This run uses the IHP SG13G2 PDK with a modified .lib file. The gates' delay, capacitance and power values were changed, so the results differ from those of the original IHP SG13G2. The other PDK files (.lef, .gds, wire RC) are unchanged.

**config.mk**
```make
export PLATFORM = ihp-sg13g2
export DESIGN_NAME = trigger_network_sync
export DESIGN_NICKNAME = d
export VERILOG_FILES = /design/src/rtl/trigger_network_sync.sv
export SDC_FILE = /design/constraint.sdc
export NUM_CORES = 1
export LEC_CHECK = 0
export BUFFER_PORTS_ARGS = -buffer_cell sg13g2_buf_2
export CAP_MARGIN = 20
export CORE_ASPECT_RATIO = 1.75
export CORE_UTILIZATION = 40
export CTS_BUF_LIST = sg13g2_buf_16
export CTS_CLUSTER_DIAMETER = 120
export CTS_CLUSTER_SIZE = 5
export DETAILED_ROUTE_END_ITERATION = 16
export GPL_ROUTABILITY_DRIVEN = 0
export HOLD_SLACK_MARGIN = 0.02
export LIB_FILES = /design/modified/sg13g2_stdcell_typ_1p20V_25C.lib
export SLEW_MARGIN = 20
export SYNTH_ARGS = -nofsm -noshare
export SYNTH_HDL_FRONTEND = slang
export SYNTH_SLANG_ARGS = --single-unit
```
**constraint.sdc**
```tcl
create_clock -name ap_clk -period 4.5 [get_ports ap_clk]
set_clock_uncertainty 0.1 [all_clocks]
set_input_delay 0.225 -clock ap_clk [delete_from_list [all_inputs] [get_ports ap_clk]]
set_output_delay 0.225 -clock ap_clk [all_outputs]
set_load 0.03 [all_outputs]
```
**src/rtl/trigger_network_sync.sv**
```systemverilog
// -----------------------------------------------------------------------------
// trigger_network_sync
//
// Network-level companion to the per-actor trigger FSMs. A single network
// ap_start is fanned out to NUM_ACTORS triggers. The block aggregates their
// sleep/sync status into the broadcast all_sleep/all_sync/all_sync_wait
// signals. It folds the per-trigger ap_done pulses into one network
// ap_done/ap_ready pulse. It also keeps run statistics for the host.
//
// Handshake: ap_start is a level request. It is accepted only in IDLE and only
// when every participating trigger reports idle. It is not latched, so the
// host holds it until ap_idle falls. ap_done/ap_ready pulse for exactly one
// cycle when every participating trigger has reported done during the run.
//
// Parameters:
//   NUM_ACTORS  number of trigger instances served (1..64)
//   ACTOR_MASK  bit i = 1 means trigger i participates. Masked-off bits read
//               as idle/sleeping/synced/done.
//   CNT_W       width of the statistics counters
//
// Ports:
//   ap_clk, ap_rst             clock, synchronous active-high reset
//   ap_start                   network start request (level)
//   ap_done, ap_ready          one-cycle completion pulse (identical)
//   ap_idle                    high while in IDLE
//   trig_start                 one-cycle start pulse to each participating trigger
//   trig_idle/done/sleep       status inputs from each trigger
//   trig_sync_exec/sync_wait   sync status inputs from each trigger
//   all_sleep/all_sync/all_sync_wait  combinational broadcasts, 0 outside RUN
//   run_cycles                 RUN cycles of the last or current run (saturating)
//   sync_rounds                all_sync rising edges in the last or current run
//   dbg_state                  current FSM state (IDLE=0, START=1, RUN=2, DONE=3)
// -----------------------------------------------------------------------------
module trigger_network_sync #(
  parameter int                    NUM_ACTORS = 4,
  parameter logic [NUM_ACTORS-1:0] ACTOR_MASK = {NUM_ACTORS{1'b1}},
  parameter int                    CNT_W      = 32
) (
  input  logic                  ap_clk,
  input  logic                  ap_rst,
  input  logic                  ap_start,
  output logic                  ap_done,
  output logic                  ap_ready,
  output logic                  ap_idle,
  output logic [NUM_ACTORS-1:0] trig_start,
  input  logic [NUM_ACTORS-1:0] trig_idle,
  input  logic [NUM_ACTORS-1:0] trig_done,
  input  logic [NUM_ACTORS-1:0] trig_sleep,
  input  logic [NUM_ACTORS-1:0] trig_sync_exec,
  input  logic [NUM_ACTORS-1:0] trig_sync_wait,
  output logic                  all_sleep,
  output logic                  all_sync,
  output logic                  all_sync_wait,
  output logic [CNT_W-1:0]      run_cycles,
  output logic [CNT_W-1:0]      sync_rounds,
  output logic [1:0]            dbg_state
);

  typedef enum logic [1:0] {
    S_IDLE  = 2'd0,
    S_START = 2'd1,
    S_RUN   = 2'd2,
    S_DONE  = 2'd3
  } state_t;

  localparam logic [CNT_W-1:0] CNT_MAX = {CNT_W{1'b1}};
  localparam logic [CNT_W-1:0] CNT_ONE = {{(CNT_W-1){1'b0}}, 1'b1};

  // A network with no participants never performs a sync round. The
  // vacuously-true all_sync it shows for its single RUN cycle is not counted.
  localparam bit HAS_ACTORS = (ACTOR_MASK != {NUM_ACTORS{1'b0}});

  state_t                  state;
  logic [NUM_ACTORS-1:0]   done_seen;
  logic                    sync_prev;

  // Masked-off triggers read as idle / done / sleeping / synced.
  logic [NUM_ACTORS-1:0]   m_idle;
  logic [NUM_ACTORS-1:0]   m_done;
  logic [NUM_ACTORS-1:0]   m_sleep;
  logic [NUM_ACTORS-1:0]   m_sync;
  logic [NUM_ACTORS-1:0]   m_sync_wait;
  logic                    in_run;
  logic                    all_done;

  assign m_idle      = trig_idle  | ~ACTOR_MASK;
  assign m_done      = trig_done  | ~ACTOR_MASK;
  assign m_sleep     = trig_sleep | ~ACTOR_MASK;
  assign m_sync      = trig_sync_exec | trig_sync_wait | ~ACTOR_MASK;
  assign m_sync_wait = trig_sync_wait | ~ACTOR_MASK;

  assign in_run = (state == S_RUN);

  // Zero-latency broadcasts. The triggers react to them in the same cycle.
  assign all_sleep     = in_run & (&m_sleep);
  assign all_sync      = in_run & (&m_sync);
  assign all_sync_wait = all_sync & (&m_sync_wait);

  // Include this cycle's done pulses so that final pulses arriving together
  // complete the run without an extra cycle.
  assign all_done = &(done_seen | m_done);

  assign dbg_state = state;

  always_ff @(posedge ap_clk) begin
    if (ap_rst) begin
      state       <= S_IDLE;
      trig_start  <= '0;
      ap_done     <= 1'b0;
      ap_ready    <= 1'b0;
      ap_idle     <= 1'b1;
      done_seen   <= '0;
      sync_prev   <= 1'b0;
      run_cycles  <= '0;
      sync_rounds <= '0;
    end else begin
      // all_sync is forced low outside RUN, so each run starts with a clean
      // edge detector.
      sync_prev  <= all_sync;
      trig_start <= '0;
      ap_done    <= 1'b0;
      ap_ready   <= 1'b0;

      case (state)
        S_IDLE: begin
          if (ap_start && (&m_idle)) begin
            state       <= S_START;
            trig_start  <= ACTOR_MASK;
            ap_idle     <= 1'b0;
            done_seen   <= '0;
            run_cycles  <= '0;
            sync_rounds <= '0;
          end
        end

        S_START: begin
          state <= S_RUN;
        end

        S_RUN: begin
          if (run_cycles != CNT_MAX) begin
            run_cycles <= run_cycles + CNT_ONE;
          end
          if (HAS_ACTORS && all_sync && !sync_prev && (sync_rounds != CNT_MAX)) begin
            sync_rounds <= sync_rounds + CNT_ONE;
          end
          done_seen <= done_seen | (trig_done & ACTOR_MASK);
          if (all_done) begin
            state    <= S_DONE;
            ap_done  <= 1'b1;
            ap_ready <= 1'b1;
          end
        end

        S_DONE: begin
          state   <= S_IDLE;
          ap_idle <= 1'b1;
        end

        default: begin
          state <= S_IDLE;
        end
      endcase
    end
  end

endmodule
```
**ihp-sg13g2_excerpts/config.mk**
```make
# Some lines of ihp-sg13g2/config.mk
# A value set with ?= is a default, which the design's own settings replace.
export DONT_USE_CELLS += \
sg13g2_lgcp_1 \
sg13g2_sighold \
sg13g2_slgcp_1 \
sg13g2_dfrbp_2
export IO_PLACER_V ?= Metal2
export IO_PLACER_H ?= Metal3
export CORE_MARGIN ?= 17.5
export PLACE_DENSITY ?= 0.65
export MIN_ROUTING_LAYER    ?= Metal2
export MAX_ROUTING_LAYER    ?= Metal5
```
**ihp-sg13g2_excerpts/tech.lef**
```lef
# Some lines of ihp-sg13g2/lef/sg13g2_tech.lef
LAYER Metal2
  TYPE ROUTING ;
  DIRECTION VERTICAL ;
  PITCH 0.48 ;
  WIDTH 0.20 ;
END Metal2
LAYER Metal3
  TYPE ROUTING ;
  DIRECTION HORIZONTAL ;
  PITCH 0.42 ;
  WIDTH 0.20 ;
END Metal3
LAYER Metal4
  TYPE ROUTING ;
  DIRECTION VERTICAL ;
  PITCH 0.48 ;
  WIDTH 0.20 ;
END Metal4
LAYER Metal5
  TYPE ROUTING ;
  DIRECTION HORIZONTAL ;
  PITCH 0.42 ;
  WIDTH 0.20 ;
END Metal5
# Some lines of ihp-sg13g2/lef/sg13g2_stdcell.lef
SITE CoreSite
  CLASS CORE ;
  SIZE 0.48 BY 3.78 ;
END CoreSite
```
**ihp-sg13g2_excerpts/setRC.tcl**
```tcl
# Some lines of ihp-sg13g2/setRC.tcl
# Resistance in kohm and capacitance in pF, per um of wire. Final timing uses extracted values instead.
set_layer_rc -layer Metal2 -resistance 2.53519E-03 -capacitance 1.69121E-04
set_layer_rc -layer Metal3 -resistance 1.54329E-03 -capacitance 1.82832E-04
set_layer_rc -layer Metal4 -resistance 6.31424E-04 -capacitance 1.66454E-04
set_layer_rc -layer Metal5 -resistance 6.84051E-04 -capacitance 8.57431E-05
set_wire_rc -signal -resistance 2.07259E-03 -capacitance 1.73072E-04
set_wire_rc -clock -resistance 2.48603E-03 -capacitance 1.44812E-04
```
**ihp-sg13g2_excerpts/modified/cells.lib**
```liberty
/* Modified .lib (not the original IHP SG13G2 values) */
/* Excerpt of the modified library that the flow read. Cells: for some kinds of gate, the type with
   the most instances after synthesis of run 1. Some cells of the worst setup path after synthesis
   of run 1 are included. Delay tables are given for some arcs of that path, cut to the rows and
   columns near its slews and loads. Of an arc's conditions, only those that set its delay on the
   path are kept. Further tables are examples, with their first few index points only. Other cells,
   attributes and tables are omitted. */
/* /design/modified/sg13g2_stdcell_typ_1p20V_25C.lib (modified) */
library (sg13g2_stdcell_typ_1p20V_25C) {
  delay_model : table_lookup;
  capacitive_load_unit (1,pf);
  leakage_power_unit : "1pW";
  time_unit : "1ns";
  voltage_unit : "1V";
  nom_voltage : 1.2;
  power_lut_template (POWER_7x7ds1) {
    variable_1 : input_transition_time;
    variable_2 : total_output_net_capacitance;
  }
  lu_table_template (TIMING_DELAY_7x7ds1) {
    variable_1 : input_net_transition;
    variable_2 : total_output_net_capacitance;
  }
  power_lut_template (passive_POWER_7x1ds1) {
    variable_1 : input_transition_time;
  }
  cell (sg13g2_a21o_1) {
    area : 12.7008;
    pin (X) {
      direction : "output";
      function : "((A1*A2)+B1)";
      timing () {
        related_pin : "B1";
        timing_sense : positive_unate;
        timing_type : combinational;
        when : "(A1 * !A2)";
        cell_rise (TIMING_DELAY_7x7ds1) {
          index_1 ("0.0186, 0.0966, 0.174, 0.3294");
          index_2 ("0.001, 0.0234, 0.039");
          values ( \
            "0.0851592, 0.191883, 0.261551", \
            "0.139987, 0.249223, 0.319108", \
            "0.174202, 0.287195, 0.357109", \
            "0.221943, 0.342592, 0.412408" \
          );
        }
      }
    }
    pin (A1) {
      direction : "input";
      capacitance : 0.00277193;
    }
    pin (A2) {
      direction : "input";
      capacitance : 0.00286349;
    }
    pin (B1) {
      direction : "input";
      capacitance : 0.00268426;
    }
  }
  cell (sg13g2_a21oi_1) {
    area : 9.072;
    cell_leakage_power : 177.439;
    pin (Y) {
      direction : "output";
      function : "!((A1*A2)+B1)";
      internal_power () {
        related_pin : "B1";
        rise_power (POWER_7x7ds1) {
          index_1 ("0.0186, 0.0966");
          index_2 ("0.001, 0.0234, 0.039");
          values ( \
            "0.00205045, 0.00245955, 0.00242181", \
            "0.0019961, 0.00223201, 0.00227592" \
          );
        }
      }
    }
    pin (A1) {
      direction : "input";
      capacitance : 0.0030742;
    }
    pin (A2) {
      direction : "input";
      capacitance : 0.00311048;
    }
    pin (B1) {
      direction : "input";
      capacitance : 0.00293586;
    }
  }
  cell (sg13g2_and2_1) {
    area : 9.072;
    cell_leakage_power : 224.304;
    pin (X) {
      direction : "output";
      function : "(A*B)";
    }
    pin (A) {
      direction : "input";
      capacitance : 0.00335618;
    }
    pin (B) {
      direction : "input";
      capacitance : 0.00334768;
    }
  }
  cell (sg13g2_and4_1) {
    area : 14.5152;
    pin (X) {
      direction : "output";
      function : "(A*B*C*D)";
      timing () {
        related_pin : "A";
        timing_sense : positive_unate;
        timing_type : combinational;
        cell_rise (TIMING_DELAY_7x7ds1) {
          index_1 ("0.0966, 0.174, 0.3294, 0.6408");
          index_2 ("0.001, 0.0234, 0.039");
          values ( \
            "0.211474, 0.334297, 0.401163", \
            "0.247585, 0.371756, 0.439067", \
            "0.302103, 0.429234, 0.496885", \
            "0.380105, 0.516598, 0.584135" \
          );
        }
      }
    }
    pin (A) {
      direction : "input";
      capacitance : 0.0031281;
    }
    pin (B) {
      direction : "input";
      capacitance : 0.00329444;
    }
    pin (C) {
      direction : "input";
      capacitance : 0.00328837;
    }
    pin (D) {
      direction : "input";
      capacitance : 0.00329888;
    }
  }
  cell (sg13g2_buf_1) {
    area : 7.2576;
    cell_leakage_power : 130.174;
    pin (X) {
      direction : "output";
      function : "A";
    }
    pin (A) {
      direction : "input";
      capacitance : 0.0024671;
    }
  }
  cell (sg13g2_buf_2) {
    area : 9.072;
    pin (X) {
      direction : "output";
      function : "A";
      timing () {
        related_pin : "A";
        timing_sense : positive_unate;
        timing_type : combinational;
        cell_rise (TIMING_DELAY_7x7ds1) {
          index_1 ("0.0186, 0.0966");
          index_2 ("0.001, 0.0468");
          values ( \
            "0.0745708, 0.167849", \
            "0.124366, 0.219082" \
          );
        }
      }
    }
    pin (A) {
      direction : "input";
      capacitance : 0.00285499;
    }
  }
  cell (sg13g2_dfrbpq_1) {
    area : 48.9888;
    cell_leakage_power : 847.457;
    pin (Q) {
      direction : "output";
      function : "IQ";
      timing () {
        related_pin : "CLK";
        timing_sense : non_unate;
        timing_type : rising_edge;
        cell_rise (TIMING_DELAY_7x7ds1) {
          index_1 ("0.0186, 0.0966");
          index_2 ("0.039, 0.0648");
          values ( \
            "0.294008, 0.373784", \
            "0.336479, 0.415857" \
          );
        }
      }
    }
    pin (CLK) {
      direction : "input";
      capacitance : 0.00304665;
      internal_power () {
        rise_power (passive_POWER_7x1ds1) {
          index_1 ("0.0186, 0.0966, 0.174");
          values ( \
            "0.00673855, 0.0065029, 0.00651901" \
          );
        }
      }
    }
    pin (D) {
      direction : "input";
      capacitance : 0.00156158;
    }
    pin (RESET_B) {
      direction : "input";
      capacitance : 0.00559533;
    }
    ff (IQ,IQN) {
      clear : "RESET_B'";
      clocked_on : "CLK";
      next_state : "D";
    }
  }
  cell (sg13g2_inv_1) {
    area : 5.4432;
    cell_leakage_power : 119.076;
    pin (Y) {
      direction : "output";
      function : "!(A)";
      timing () {
        related_pin : "A";
        timing_sense : negative_unate;
        timing_type : combinational;
        cell_rise (TIMING_DELAY_7x7ds1) {
          index_1 ("0.0186, 0.0966, 0.174");
          index_2 ("0.001, 0.0234, 0.039");
          values ( \
            "0.0355769, 0.146872, 0.221677", \
            "0.0689118, 0.220366, 0.298152", \
            "0.0855646, 0.278582, 0.36544" \
          );
        }
      }
    }
    pin (A) {
      direction : "input";
      capacitance : 0.00395708;
    }
  }
  cell (sg13g2_mux2_1) {
    area : 18.144;
    cell_leakage_power : 433.557;
    pin (X) {
      direction : "output";
      function : "(!S*A0)+(S*A1)";
      timing () {
        related_pin : "A0";
        timing_sense : positive_unate;
        timing_type : combinational;
        cell_rise (TIMING_DELAY_7x7ds1) {
          index_1 ("0.0186, 0.0966, 0.174");
          index_2 ("0.001, 0.0234");
          values ( \
            "0.112756, 0.213546", \
            "0.163441, 0.264706", \
            "0.197932, 0.300472" \
          );
        }
      }
    }
    pin (A0) {
      direction : "input";
      capacitance : 0.00319763;
    }
    pin (A1) {
      direction : "input";
      capacitance : 0.0033173;
    }
    pin (S) {
      direction : "input";
      capacitance : 0.00580786;
    }
  }
  cell (sg13g2_nand2_1) {
    area : 7.2576;
    cell_leakage_power : 74.746;
    pin (Y) {
      direction : "output";
      function : "!(A*B)";
    }
    pin (A) {
      direction : "input";
      capacitance : 0.00383829;
    }
    pin (B) {
      direction : "input";
      capacitance : 0.0039609;
    }
  }
  cell (sg13g2_nand4_1) {
    area : 10.8864;
    pin (Y) {
      direction : "output";
      function : "!(A*B*C*D)";
      timing () {
        related_pin : "D";
        timing_sense : negative_unate;
        timing_type : combinational;
        cell_fall (TIMING_DELAY_7x7ds1) {
          index_1 ("0.0186, 0.0966");
          index_2 ("0.001, 0.0234");
          values ( \
            "0.0912519, 0.286979", \
            "0.119673, 0.318984" \
          );
        }
      }
    }
    pin (A) {
      direction : "input";
      capacitance : 0.00381847;
    }
    pin (B) {
      direction : "input";
      capacitance : 0.00400375;
    }
    pin (C) {
      direction : "input";
      capacitance : 0.00402866;
    }
    pin (D) {
      direction : "input";
      capacitance : 0.00398912;
    }
  }
  cell (sg13g2_nor2_1) {
    area : 7.2576;
    cell_leakage_power : 101.996;
    pin (Y) {
      direction : "output";
      function : "!(A+B)";
    }
    pin (A) {
      direction : "input";
      capacitance : 0.0040441;
    }
    pin (B) {
      direction : "input";
      capacitance : 0.00388235;
    }
  }
  cell (sg13g2_nor3_1) {
    area : 9.072;
    pin (Y) {
      direction : "output";
      function : "!(A+B+C)";
      timing () {
        related_pin : "C";
        timing_sense : negative_unate;
        timing_type : combinational;
        cell_rise (TIMING_DELAY_7x7ds1) {
          index_1 ("0.0186, 0.0966");
          index_2 ("0.001, 0.0234");
          values ( \
            "0.0846538, 0.394091", \
            "0.123089, 0.439393" \
          );
        }
      }
    }
    pin (A) {
      direction : "input";
      capacitance : 0.0040046;
    }
    pin (B) {
      direction : "input";
      capacitance : 0.00401961;
    }
    pin (C) {
      direction : "input";
      capacitance : 0.00385535;
    }
  }
  cell (sg13g2_o21ai_1) {
    area : 9.072;
    cell_leakage_power : 197.558;
    pin (Y) {
      direction : "output";
      function : "!((A1+A2)*B1)";
      timing () {
        related_pin : "A1";
        timing_sense : negative_unate;
        timing_type : combinational;
        cell_rise (TIMING_DELAY_7x7ds1) {
          index_1 ("0.0186, 0.0966");
          index_2 ("0.001, 0.0234, 0.039");
          values ( \
            "0.108952, 0.364512, 0.539504", \
            "0.155418, 0.417332, 0.592785" \
          );
        }
      }
      internal_power () {
        related_pin : "B1";
        rise_power (POWER_7x7ds1) {
          index_1 ("0.0186, 0.0966");
          index_2 ("0.001, 0.0234, 0.039");
          values ( \
            "0.0017434, 0.00227209, 0.00226424", \
            "0.00158552, 0.00202911, 0.00206923" \
          );
        }
      }
    }
    pin (A1) {
      direction : "input";
      capacitance : 0.00458531;
    }
    pin (A2) {
      direction : "input";
      capacitance : 0.00454322;
    }
    pin (B1) {
      direction : "input";
      capacitance : 0.0043651;
    }
  }
  cell (sg13g2_or2_1) {
    area : 9.072;
    cell_leakage_power : 133.278;
    pin (X) {
      direction : "output";
      function : "(A+B)";
      timing () {
        related_pin : "A";
        timing_sense : positive_unate;
        timing_type : combinational;
        cell_fall (TIMING_DELAY_7x7ds1) {
          index_1 ("0.0186, 0.0966");
          index_2 ("0.001, 0.0234");
          values ( \
            "0.159493, 0.270687", \
            "0.209991, 0.3226" \
          );
        }
      }
    }
    pin (A) {
      direction : "input";
      capacitance : 0.00246875;
    }
    pin (B) {
      direction : "input";
      capacitance : 0.00229712;
    }
  }
  cell (sg13g2_tiehi) {
    area : 7.2576;
    cell_leakage_power : 109.164;
    pin (L_HI) {
      direction : "output";
      function : "1";
    }
  }
  cell (sg13g2_xnor2_1) {
    area : 14.5152;
    cell_leakage_power : 272.674;
    pin (Y) {
      direction : "output";
      function : "!(A^B)";
      timing () {
        related_pin : "A";
        timing_sense : non_unate;
        timing_type : combinational;
        cell_rise (TIMING_DELAY_7x7ds1) {
          index_1 ("0.0186, 0.0966, 0.174");
          index_2 ("0.001, 0.0234, 0.039");
          values ( \
            "0.0598357, 0.205057, 0.303982", \
            "0.0901316, 0.240441, 0.339767", \
            "0.108952, 0.271004, 0.371187" \
          );
        }
      }
    }
    pin (A) {
      direction : "input";
      capacitance : 0.0059591;
    }
    pin (B) {
      direction : "input";
      capacitance : 0.00539361;
    }
  }
}
```
# results with the modified .lib
# --- Word level (Yosys, flattened, before mapping) ---
# Index checks and enable logic that the tools add are counted.
classes:
  muxes: 14
  bitwise_logic: 7
  add_sub_neg: 2
  n_eq_ne: 9
  reduce_logical: 19
  order_cmp: 0
  n_div: 0
  n_mul: 0
  shifts: 0
op_table:
  columns: ["operator", "count"]
  rows:
  - ["$pmux 32 s2", 2]
  - ["$mux 32", 3]
  - ["$add 32x1->32 const B", 2]
  - ["$ne 32x32->1 const B", 2]
  - ["$reduce_and 4->1", 5]
  - ["$mux 4", 2]
  - ["$or 4x4->4", 2]
  - ["$pmux 2 s4", 1]
  - ["$pmux 4 s2", 1]
  - ["$ne 2x1->1 const B", 3]
  - ["$reduce_and 2->1", 3]
  - ["$reduce_and 3->1", 2]
  - ["$eq 2x2->1 const B", 2]
  - ["$mux 2", 2]
  - ["$reduce_bool 2->1", 2]
  - ["$reduce_or 2->1", 2]
  - ["$and 1x1->1", 3]
  - ["$logic_and 1x1->1", 3]
  - ["$eq 2x1->1 const B", 1]
  - ["$logic_not 2->1", 1]
  - ["$mux 1", 2]
  - ["$ne 2x2->1 const B", 1]
  - ["$not 1->1", 2]
  - ["$pmux 1 s2", 1]
  - ["$logic_not 1->1", 1]
totals:
  mem_count: 0
  ff_bits: 77
  mem_bits_rw: 0
  romBits: 0
  out_inout_bits: 76
  latch_bits: 0
  wordCells: 59

# --- Longest topological paths before layout ---
# Gate-level depths: netlist of run 1.
depth:
  ltp_word: 7
  mapped_depth: 10
  depth_no_buf: 6

# --- Least setup slack after synthesis of run 1 ---
# OpenSTA, ideal clock, no wires.
synth_timing:
  kind: "register to register"
  start: "register sync_rounds[12]"
  end: "register sync_rounds[25]"
  setup_slack_ns: 2.014
  setup_ns: 0.138
  t_required_ns: 4.262
  period_less_slack_ns: 2.486
  path_buffers: 3
  arrival_time_ns: 2.248
  stages_incl_launch_ff: 10
  path_cell_list: "dfrbpq_1 -> and4_1 -> buf_2 -> nand4_1 -> or4_1 -> buf_4 -> or2_1 -> buf_4 -> nor3_1 -> a21o_1"
synth_between:
  elab_chain_len: 4
synth_lines:
  columns: ["element", "line_no", "rtl"]
  rows:
  - ["from (decl)", "55", "output logic [CNT_W-1:0] sync_rounds,"]
  - ["from (signal assigned)", "145", "sync_rounds <= sync_rounds + CNT_ONE;"]
  - ["parallel branches: the longest is 4 deep, another holds $add 32x1->32", null, null]
# Several ways; the timed one is not identified. The select of a mux whose other input is x is not followed.
# A chain may end at the register's enable or synchronous reset.

# --- Final worst setup path of run 1 ---
# Ends and elaborated chain as after synthesis.

# --- The excerpt's cells in the synthesized netlist of run 1 ---
synth_cell_usage:
  columns: ["lib_cell", "count", "total_area_um2"]
  rows:
  - ["dfrbpq_1", 74, 3625.2]
  - ["o21ai_1", 62, 562.5]
  - ["a21oi_1", 53, 480.8]
  - ["nor2_1", 51, 370.1]
  - ["nand2_1", 37, 268.5]
  - ["nor3_1", 28, 254.0]
  - ["buf_1", 28, 203.2]
  - ["nand4_1", 25, 272.2]
  - ["inv_1", 20, 108.9]
  - ["and2_1", 17, 154.2]
  - ["a21o_1", 15, 190.5]
  - ["buf_2", 11, 99.8]
  - ["or2_1", 8, 72.6]
  - ["and4_1", 6, 87.1]
  - ["mux2_1", 4, 72.6]
  - ["xnor2_1", 1, 14.5]
  - ["tiehi", 1, 7.3]
  - ["types not in the excerpt (17)", 109, 1328.0]
  - ["total", 550, 8171.9]

# --- Slew, load and delay along the worst setup path after synthesis of run 1 ---
# OpenSTA, ideal clock, no wires.
synth_path_start:
  kind: "register to register"
  launch_clock_arrival_ns: 0.0000
synth_path_arcs:
  columns: ["lib_cell", "arc", "edges", "input_transition_ns", "load_cap_pF", "arc_delay_ns"]
  rows:
  - ["dfrbpq_1", "CLK to Q", "rise to rise", 0.0000, 0.0538, 0.3296]
  - ["and4_1", "A to X", "rise to rise", 0.2495, 0.0029, 0.2847]
  - ["buf_2", "A to X", "rise to rise", 0.0648, 0.0189, 0.1409]
  - ["nand4_1", "D to Y", "rise to fall", 0.0682, 0.0179, 0.2585]
  - ["or4_1", "B to X", "fall to fall", 0.2704, 0.0039, 0.4441]
  - ["buf_4", "A to X", "fall to fall", 0.0838, 0.0377, 0.1590]
  - ["or2_1", "A to X", "fall to fall", 0.0595, 0.0039, 0.2003]
  - ["buf_4", "A to X", "fall to fall", 0.0574, 0.0359, 0.1402]
  - ["nor3_1", "C to Y", "fall to rise", 0.0569, 0.0028, 0.1280]
  - ["a21o_1", "B1 to X", "rise to rise", 0.1427, 0.0016, 0.1631]
synth_path_end:
  arrival_time_ns: 2.2483
  t_required_ns: 4.2621
  setup_slack_ns: 2.0138

# results with the modified .lib
==> impl_metrics.json, run 1 <==
{
  "cts_tree": "built",
  "critPathLaunch": "sync_rounds[12]$_SDFFE_PP0P_",
  "cp_max_fo": 8,
  "use_metal4_pct": 0.0549,
  "portBuffers": 98,
  "metal3_usage_pct": 11.3,
  "start_util_pct": 41.0,
  "switching_share_pct": 21.3,
  "ant_nets": 0,
  "reg2regPathDepth": 7,
  "synth.distinct_cells": 34,
  "ys_seq_area_share_pct": 44.4,
  "dieArea_sq_mm": 0.0321,
  "yosysTopAreaCell": "dfrbpq_1",
  "io_pins": 99,
  "wl_per_cell_um": 25.4,
  "drv_fanout": 1,
  "cp.arrival_ns": 3.06,
  "cts_setup_buffers": 0,
  "irDropWorstVdd_v": 0.00228,
  "ctsLongestPathBuffers": 2,
  "rows": 49,
  "start_kind": "flip-flop",
  "clock_power_share_pct": 54.3,
  "power_density_mw_per_mm2": 127,
  "layout-drive-gt1-share_pct": 18.9,
  "globalRoutemetal2Util_pct": 21.3,
  "dominantRegCellSynth": "dfrbpq_1",
  "routed_wl_mm": 18.4,
  "ctsHoldBuffers": 0,
  "synth_area_leaders": "dfrbpq_1 (44%), o21ai_1 (6.9%), a21oi_1 (5.9%)",
  "insertedDiodeCount": 0,
  "finalCritPeriodShare_pct": 66.3,
  "viasPerCell": 6.13,
  "die-height_um": 224,
  "finalHoldViolations": 0,
  "drt_iter0_drc": 256,
  "crit_end": "sync_rounds[25]$_SDFFE_PP0P_",
  "worst_pin_slew_ns": 0.721,
  "rsz0062_at_grt": "no",
  "cts-htree-levels": 4,
  "maxCapViolCount": 0,
  "final_common_cell": "buf_2",
  "core-area_sq_mm": 0.0199,
  "reg2reg_slack_ns": 1.51,
  "cts_root_buf": "buf_16",
  "grtUsageTotal_pct": 7.95,
  "p_leak_uw": 1.18,
  "clk_latency_ns": 0.31,
  "worstSetupPathType": "flip-flop to flip-flop",
  "min_path_type": "primary input to flip-flop",
  "dp_hpwl_mm": 14.6,
  "grt_pass1_vias": 4336,
  "r2r-start": "sync_rounds[12]$_SDFFE_PP0P_",
  "switchingPower_uw": 274,
  "die_x_um": 143,
  "cts.sinks": 74,
  "setup_viol": 0,
  "synthToLayoutAreaGrowth_pct": 24.1,
  "overflow": 0,
  "holdWs_ns": 0.0950,
  "maxSlewViolCount": 0,
  "busiest_layer": "Metal2",
  "path_clk_slew_ns": 0.04,
  "crit_required_ns": 4.57,
  "violations": "max-fanout violations",
  "fin_crit_ns": 2.99,
  "p_comb_share_pct": 3.3,
  "fillCellCount": 1180,
  "via_count": 4442,
  "synth_warnings": 1,
  "nets": 744,
  "critPathCaptureType": "flip-flop",
  "tap_cells": 0,
  "seq_power_share_pct": 42.4,
  "timing.fmax_mhz": 335,
  "grt_pass1_wl_mm": 28.8,
  "drc": 0,
  "drt_pre_antenna_iters": 4,
  "tns_ns": 0,
  "syn_inst": 550,
  "r2r-end": "sync_rounds[25]$_SDFFE_PP0P_",
  "grt_max_degree": 17,
  "outcome": "complete, but fails checks",
  "post-route-util_pct": 50.9,
  "cts_inserted_buffers": 17,
  "syn_area_sq_mm": 0.00817,
  "ys_seq_elements": 74,
  "post-synth-top-area-fraction_pct": 44.4,
  "synth_area_per_cell_sq_um": 14.9,
  "postCtsResizedCells": 0,
  "p_int_uw": 1010,
  "layout_common_cells": "buf_2 (98), dfrbpq_1 (74), tiehi (74), o21ai_1 (62), a21oi_1 (53)",
  "maxSlewHeadroom_pct": 71.3,
  "antenna_found_initial": 0
}
==> kinds of logic after synthesis <==
group	synth area share [%]
XOR/XNOR	0.178
other	0.0888
flip-flops	44.4
multiplexers	0.888
AND/OR/NAND/NOR	29.9
buffers and inverters	6.97
AO/OA/AOI/OAI	17.6
==> stage by stage <==
step,power [uW],std cells,setup slack (ns),instance area [sq um]
6_report,1280,725,1.51,10100
5_1_grt,1330,725,1.26,10100
4_1_cts,1300,725,1.52,10100
3_5_place_dp,591,702,1.56,9340
3_3_place_gp,591,702,1.55,9340
2_1_floorplan,578,623,2.01,8700
==> routing by layer <==
| metal | routed length (um) | vias to the layer above |
|---|---|---|
| Metal1 | - | 2281 |
| Metal2 | 10600 | 2045 |
| Metal3 | 7250 | 111 |
| Metal4 | 567 | 5 |
| Metal5 | 35 | - |
==> worst min-delay path by stage <==
stage               cells past startpoint                         end                      start  slack [ns]
floorplan                               2   done_seen[0]$_SDFFE_PP0P_  done_seen[0]$_SDFFE_PP0P_        0.25
global placement                        2   done_seen[0]$_SDFFE_PP0P_  done_seen[0]$_SDFFE_PP0P_        0.27
detailed placement                      2   done_seen[2]$_SDFFE_PP0P_  done_seen[2]$_SDFFE_PP0P_        0.28
CTS                                     2  run_cycles[8]$_SDFFE_PP0P_                     ap_rst        0.06
global route                            2  run_cycles[8]$_SDFFE_PP0P_                     ap_rst        0.05
finish                                  2  run_cycles[8]$_SDFFE_PP0P_                     ap_rst         0.1
==> final cells by class <==
type	instances	area [sq um]	area share, %
clock buffer	17	771	7.60
clock inverter	6	32.7	0.322
inverter	20	109	1.07
multi-input combinational	407	3970	39.1
sequential	74	3630	35.7
tie	74	537	5.29
timing repair buffer	127	1100	10.8
==> sequential cells by signal, indices dropped and copies added (netlist names) <==
name,flops
trig_start,1
sync_rounds,32
run_cycles,32
ap_ready,1
sync_prev,1
ap_idle,1
done_seen,4
dbg_state,2
==> synth_stat cells (all sizes together), types with 2 or more instances <==
| library cell | count |
|---|---|
| inv | 20 |
| and4 | 6 |
| dfrbpq | 74 |
| nor4 | 13 |
| nand3b | 3 |
| o21ai | 62 |
| nand2b | 12 |
| buf | 48 |
| nor2 | 53 |
| nor3 | 35 |
| or3 | 2 |
| or2 | 8 |
| and3 | 10 |
| nand4 | 25 |
| a21o | 15 |
| a221oi | 4 |
| nand2 | 39 |
| nand3 | 26 |
| or4 | 3 |
| a22oi | 4 |
| and2 | 17 |
| a21oi | 60 |
| mux2 | 4 |
| nor2b | 5 |
==> power by group through the flow <==
| stage | combinational (uW) | sequential [uW] | clock, uW |
|---|---|---|---|
| floorplan | 26.7 | 551 | 0 |
| global placement | 40.7 | 550 | 0 |
| detailed placement | 41.2 | 550 | 0 |
| CTS | 41.4 | 544 | 714 |
| global route | 47.8 | 543 | 741 |
| finish | 42.3 | 544 | 697 |
==> worst max-delay path, stage by stage, from the launching register on <==
cell and delay (ns):
dfrbpq_1 0.29, and4_1 0.38, nand4_1 0.34, or4_1 0.59, buf_1 0.27, or2_1 0.45
nor3_1 0.24, a21o_1 0.19
Note: power is estimated with default switching activity, not from simulation.
==> run 2, diff against run 1 <==
--- a/config.mk
+++ b/config.mk
@@ -5,6 +5,7 @@
 export SDC_FILE = /design/constraint.sdc
 export NUM_CORES = 1
 export LEC_CHECK = 0
+export ABC_AREA = 1
 export BUFFER_PORTS_ARGS = -buffer_cell sg13g2_buf_2
 export CAP_MARGIN = 20
 export CORE_ASPECT_RATIO = 1.75
==> constraint.sdc (replaced) <==
create_clock -name ap_clk -period 3 [get_ports ap_clk]
set_clock_uncertainty 0.1 [all_clocks]
set_input_delay 0.15 -clock ap_clk [delete_from_list [all_inputs] [get_ports ap_clk]]
set_output_delay 0.15 -clock ap_clk [all_outputs]
set_load 0.03 [all_outputs]
# results with the modified .lib
==> run 2 against run 1 <==
Compared with the run above: the run ends with max-fanout violations, negative setup slack unresolved; area after synthesis is 2.4% higher; largest cell class unchanged; register-to-register slack got worse by 2.9 ns; maximum frequency fell by 32%; critical endpoint is now run_cycles[21]$_SDFFE_PP0P_; final cell count up 48%; clock power is 55% higher; critical path type unchanged.
==> impl_metrics.json, run 2 <==
{
  "synth_area_leaders": "dfrbpq_1 (43%), nand2_1 (20%), nor2_1 (6.8%)",
  "synth.distinct_cells": 25,
  "multi_input_comb_area_sq_mm": 0.00442,
  "synthToLayoutAreaGrowth_pct": 57.5,
  "worstSetupPathType": "flip-flop to flip-flop",
  "finalCritPeriodShare_pct": 146,
  "worst_pin_slew_ns": 0.516,
  "metal4WireLength_mm": 1.29,
  "maxSlewHeadroom_pct": 79.4,
  "clk_latency_ns": 0.31,
  "portBuffers": 98,
  "synth_warnings": 1,
  "synth_comb_area_leader": "simple AND/OR/NAND/NOR gates",
  "final_cell_area_sq_mm": 0.0132,
  "cts_root_buf": "buf_16",
  "via_count": 5365,
  "grtUsageTotal_pct": 8.80,
  "io_pins": 99,
  "syn_area_sq_mm": 0.00836,
  "finalHoldViolations": 0,
  "top_layer": "Metal4",
  "cp.arrival_ns": 4.45,
  "fin_total_pwr_uw": 2280,
  "fin_crit_ns": 4.38,
  "insertedDiodeCount": 0,
  "maxSlewViolCount": 0,
  "cts_inserted_buffers": 17,
  "cp_slowest_stage_delay_ns": 0.25,
  "routed_wl_mm": 21.4,
  "post-synth-top-area-fraction_pct": 43.3,
  "critPathTopFamily": "simple AND/OR/NAND/NOR gates",
  "pre_cts_ws_ns": -1.13,
  "core-area_sq_mm": 0.0206,
  "critPathBufInv": 6,
  "slowest_stage": "nand4_1",
  "synth_area_per_cell_sq_um": 12.4,
  "tap_cells": 0,
  "drt_iter0_drc": 278,
  "nets": 1085,
  "crit_required_ns": 3.07,
  "layout-drive-gt1-share_pct": 29.1,
  "grt_pass1_vias": 5130,
  "setup_ws_ns": -1.38,
  "violations": "max-fanout violations, negative setup slack",
  "drc": 0,
  "power_density_mw_per_mm2": 173,
  "ys_seq_elements": 74,
  "metal2_length_mm": 12.8,
  "seqCellArea_sq_mm": 0.00364,
  "timing.fmax_mhz": 228,
  "die_x_um": 144,
  "synth.most_common_cell": "nand2_1",
  "synth_xor_area_share_pct": 0.174,
  "dieArea_sq_mm": 0.0327,
  "rsz0062_at_grt": "yes",
  "yosys.area_share.simple_pct": 46.0,
  "start_util_pct": 40.6,
  "outcome": "complete, but fails checks",
  "p_leak_uw": 0.932,
  "irDropWorstVdd_v": 0.00577,
  "drv_fanout": 1,
  "viasPerCell": 5.00,
  "syn_inst": 676,
  "ys_seq_area_share_pct": 43.3,
  "fillCellCount": 1085,
  "overflow": 0,
  "dominantRegCellSynth": "dfrbpq_1",
  "final_common_cell": "buf_1",
  "antenna_found_initial": 0,
  "layout_common_cells": "buf_1 (193), nand2_1 (142), buf_2 (106), inv_1 (93), nand2_2 (88)",
  "min_path_type": "primary input to flip-flop",
  "ant_nets": 0,
  "drt_pre_antenna_iters": 4,
  "synth_common_cells": "nand2_1 (228), inv_1 (86), nor2_1 (78)",
  "die-height_um": 226,
  "top_regs": "run_cycles x32, sync_rounds x32, done_seen x4",
  "synth_compound_area_share_pct": 0.803,
  "rows": 50,
  "grt_pass1_wl_mm": 33.0,
  "wl_per_cell_um": 20.0,
  "muxShareOfSynthArea_pct": 0,
  "cts_tree": "built",
  "dp_hpwl_mm": 14.5,
  "cp_max_fo": 8,
  "cts.sinks": 74,
  "ctsLongestPathBuffers": 2,
  "yosysTopAreaCell": "dfrbpq_1",
  "critPathCaptureType": "flip-flop",
  "grt_max_degree": 17,
  "maxCapViolCount": 0,
  "start_kind": "flip-flop",
  "path_clk_slew_ns": 0.04,
  "setup_viol": 64,
  "postPlaceCellArea_sq_mm": 0.0105,
  "route.metal3.wl_mm": 7.35,
  "cts-htree-levels": 4
}
==> run 2: cells by family after synthesis <==
kind of cell	after synthesis
and+or+nand+nor	475
buffers and inverters	118
DFF	74
AOI/OAI and AO/OA	7
xor gates and xnor gates	1
other	1
==> run 2: what timing repair did <==
action,4_1_cts,5_1_grt
hold buffers,1,0
hold endpoints to repair,3,0
endpoints found under the setup margin,64,64
gates resized for setup,93,88
pin swaps,35,41
setup buffers,115,16
==> run 2: cell type report <==
class                   instances  area share, %
tie cells                      74           4.08
repair buffers                325           24.4
multi-input cells             483           33.6
clock buffers                  17           5.85
flip-flops and latches         74           27.6
clock inverters                14          0.579
inverters                      87           3.91
==> run 2: through the flow <==
stage	std cells	TNS [ns]	utilization (%)	hold WS, ns
after floorplan	749	-69.81	-	0.244
after global placement	932	-53.00	51.1	0.247
after detailed placement	932	-62.67	51.1	0.252
after CTS	1072	-62.06	61.7	0.0941
after global routing	1074	-99.53	64.0	0.135
final	1074	-74.11	64.0	0.122
==> run 2: path summary, 6_finish.rpt <==
check,depth (start not counted),slack [ns],endpoint,from
max reg2reg,25,-1.38,run_cycles[21]$_SDFFE_PP0P_,run_cycles[0]$_SDFFE_PP0P_
min,4,0.12,done_seen[3]$_SDFFE_PP0P_,trig_done[3]
max,25,-1.38,run_cycles[21]$_SDFFE_PP0P_,run_cycles[0]$_SDFFE_PP0P_
min reg2reg,2,0.26,run_cycles[31]$_SDFFE_PP0P_,run_cycles[31]$_SDFFE_PP0P_
==> run 2: routing by layer <==
| metal | up-vias | track usage (%) |
|---|---|---|
| Metal4 | 0 | 0.509 |
| Metal2 | 2314 | 25.9 |
| Metal5 | - | 0 |
| Metal3 | 200 | 10.9 |
| Metal1 | 2851 | - |
==> run 2: power by group <==
part / switching (uW) / internal (uW) / total (uW)
clock: 391 / 689 / 1080
sequential: 25.3 / 846 / 871
combinational: 210 / 120 / 330
==> run 2: tightest hold or removal path, stage by stage <==
cell	delay, ns
buf_2	0.07
nor2_1	0.07
nand2b_1	0.09
a21oi_1	0.07
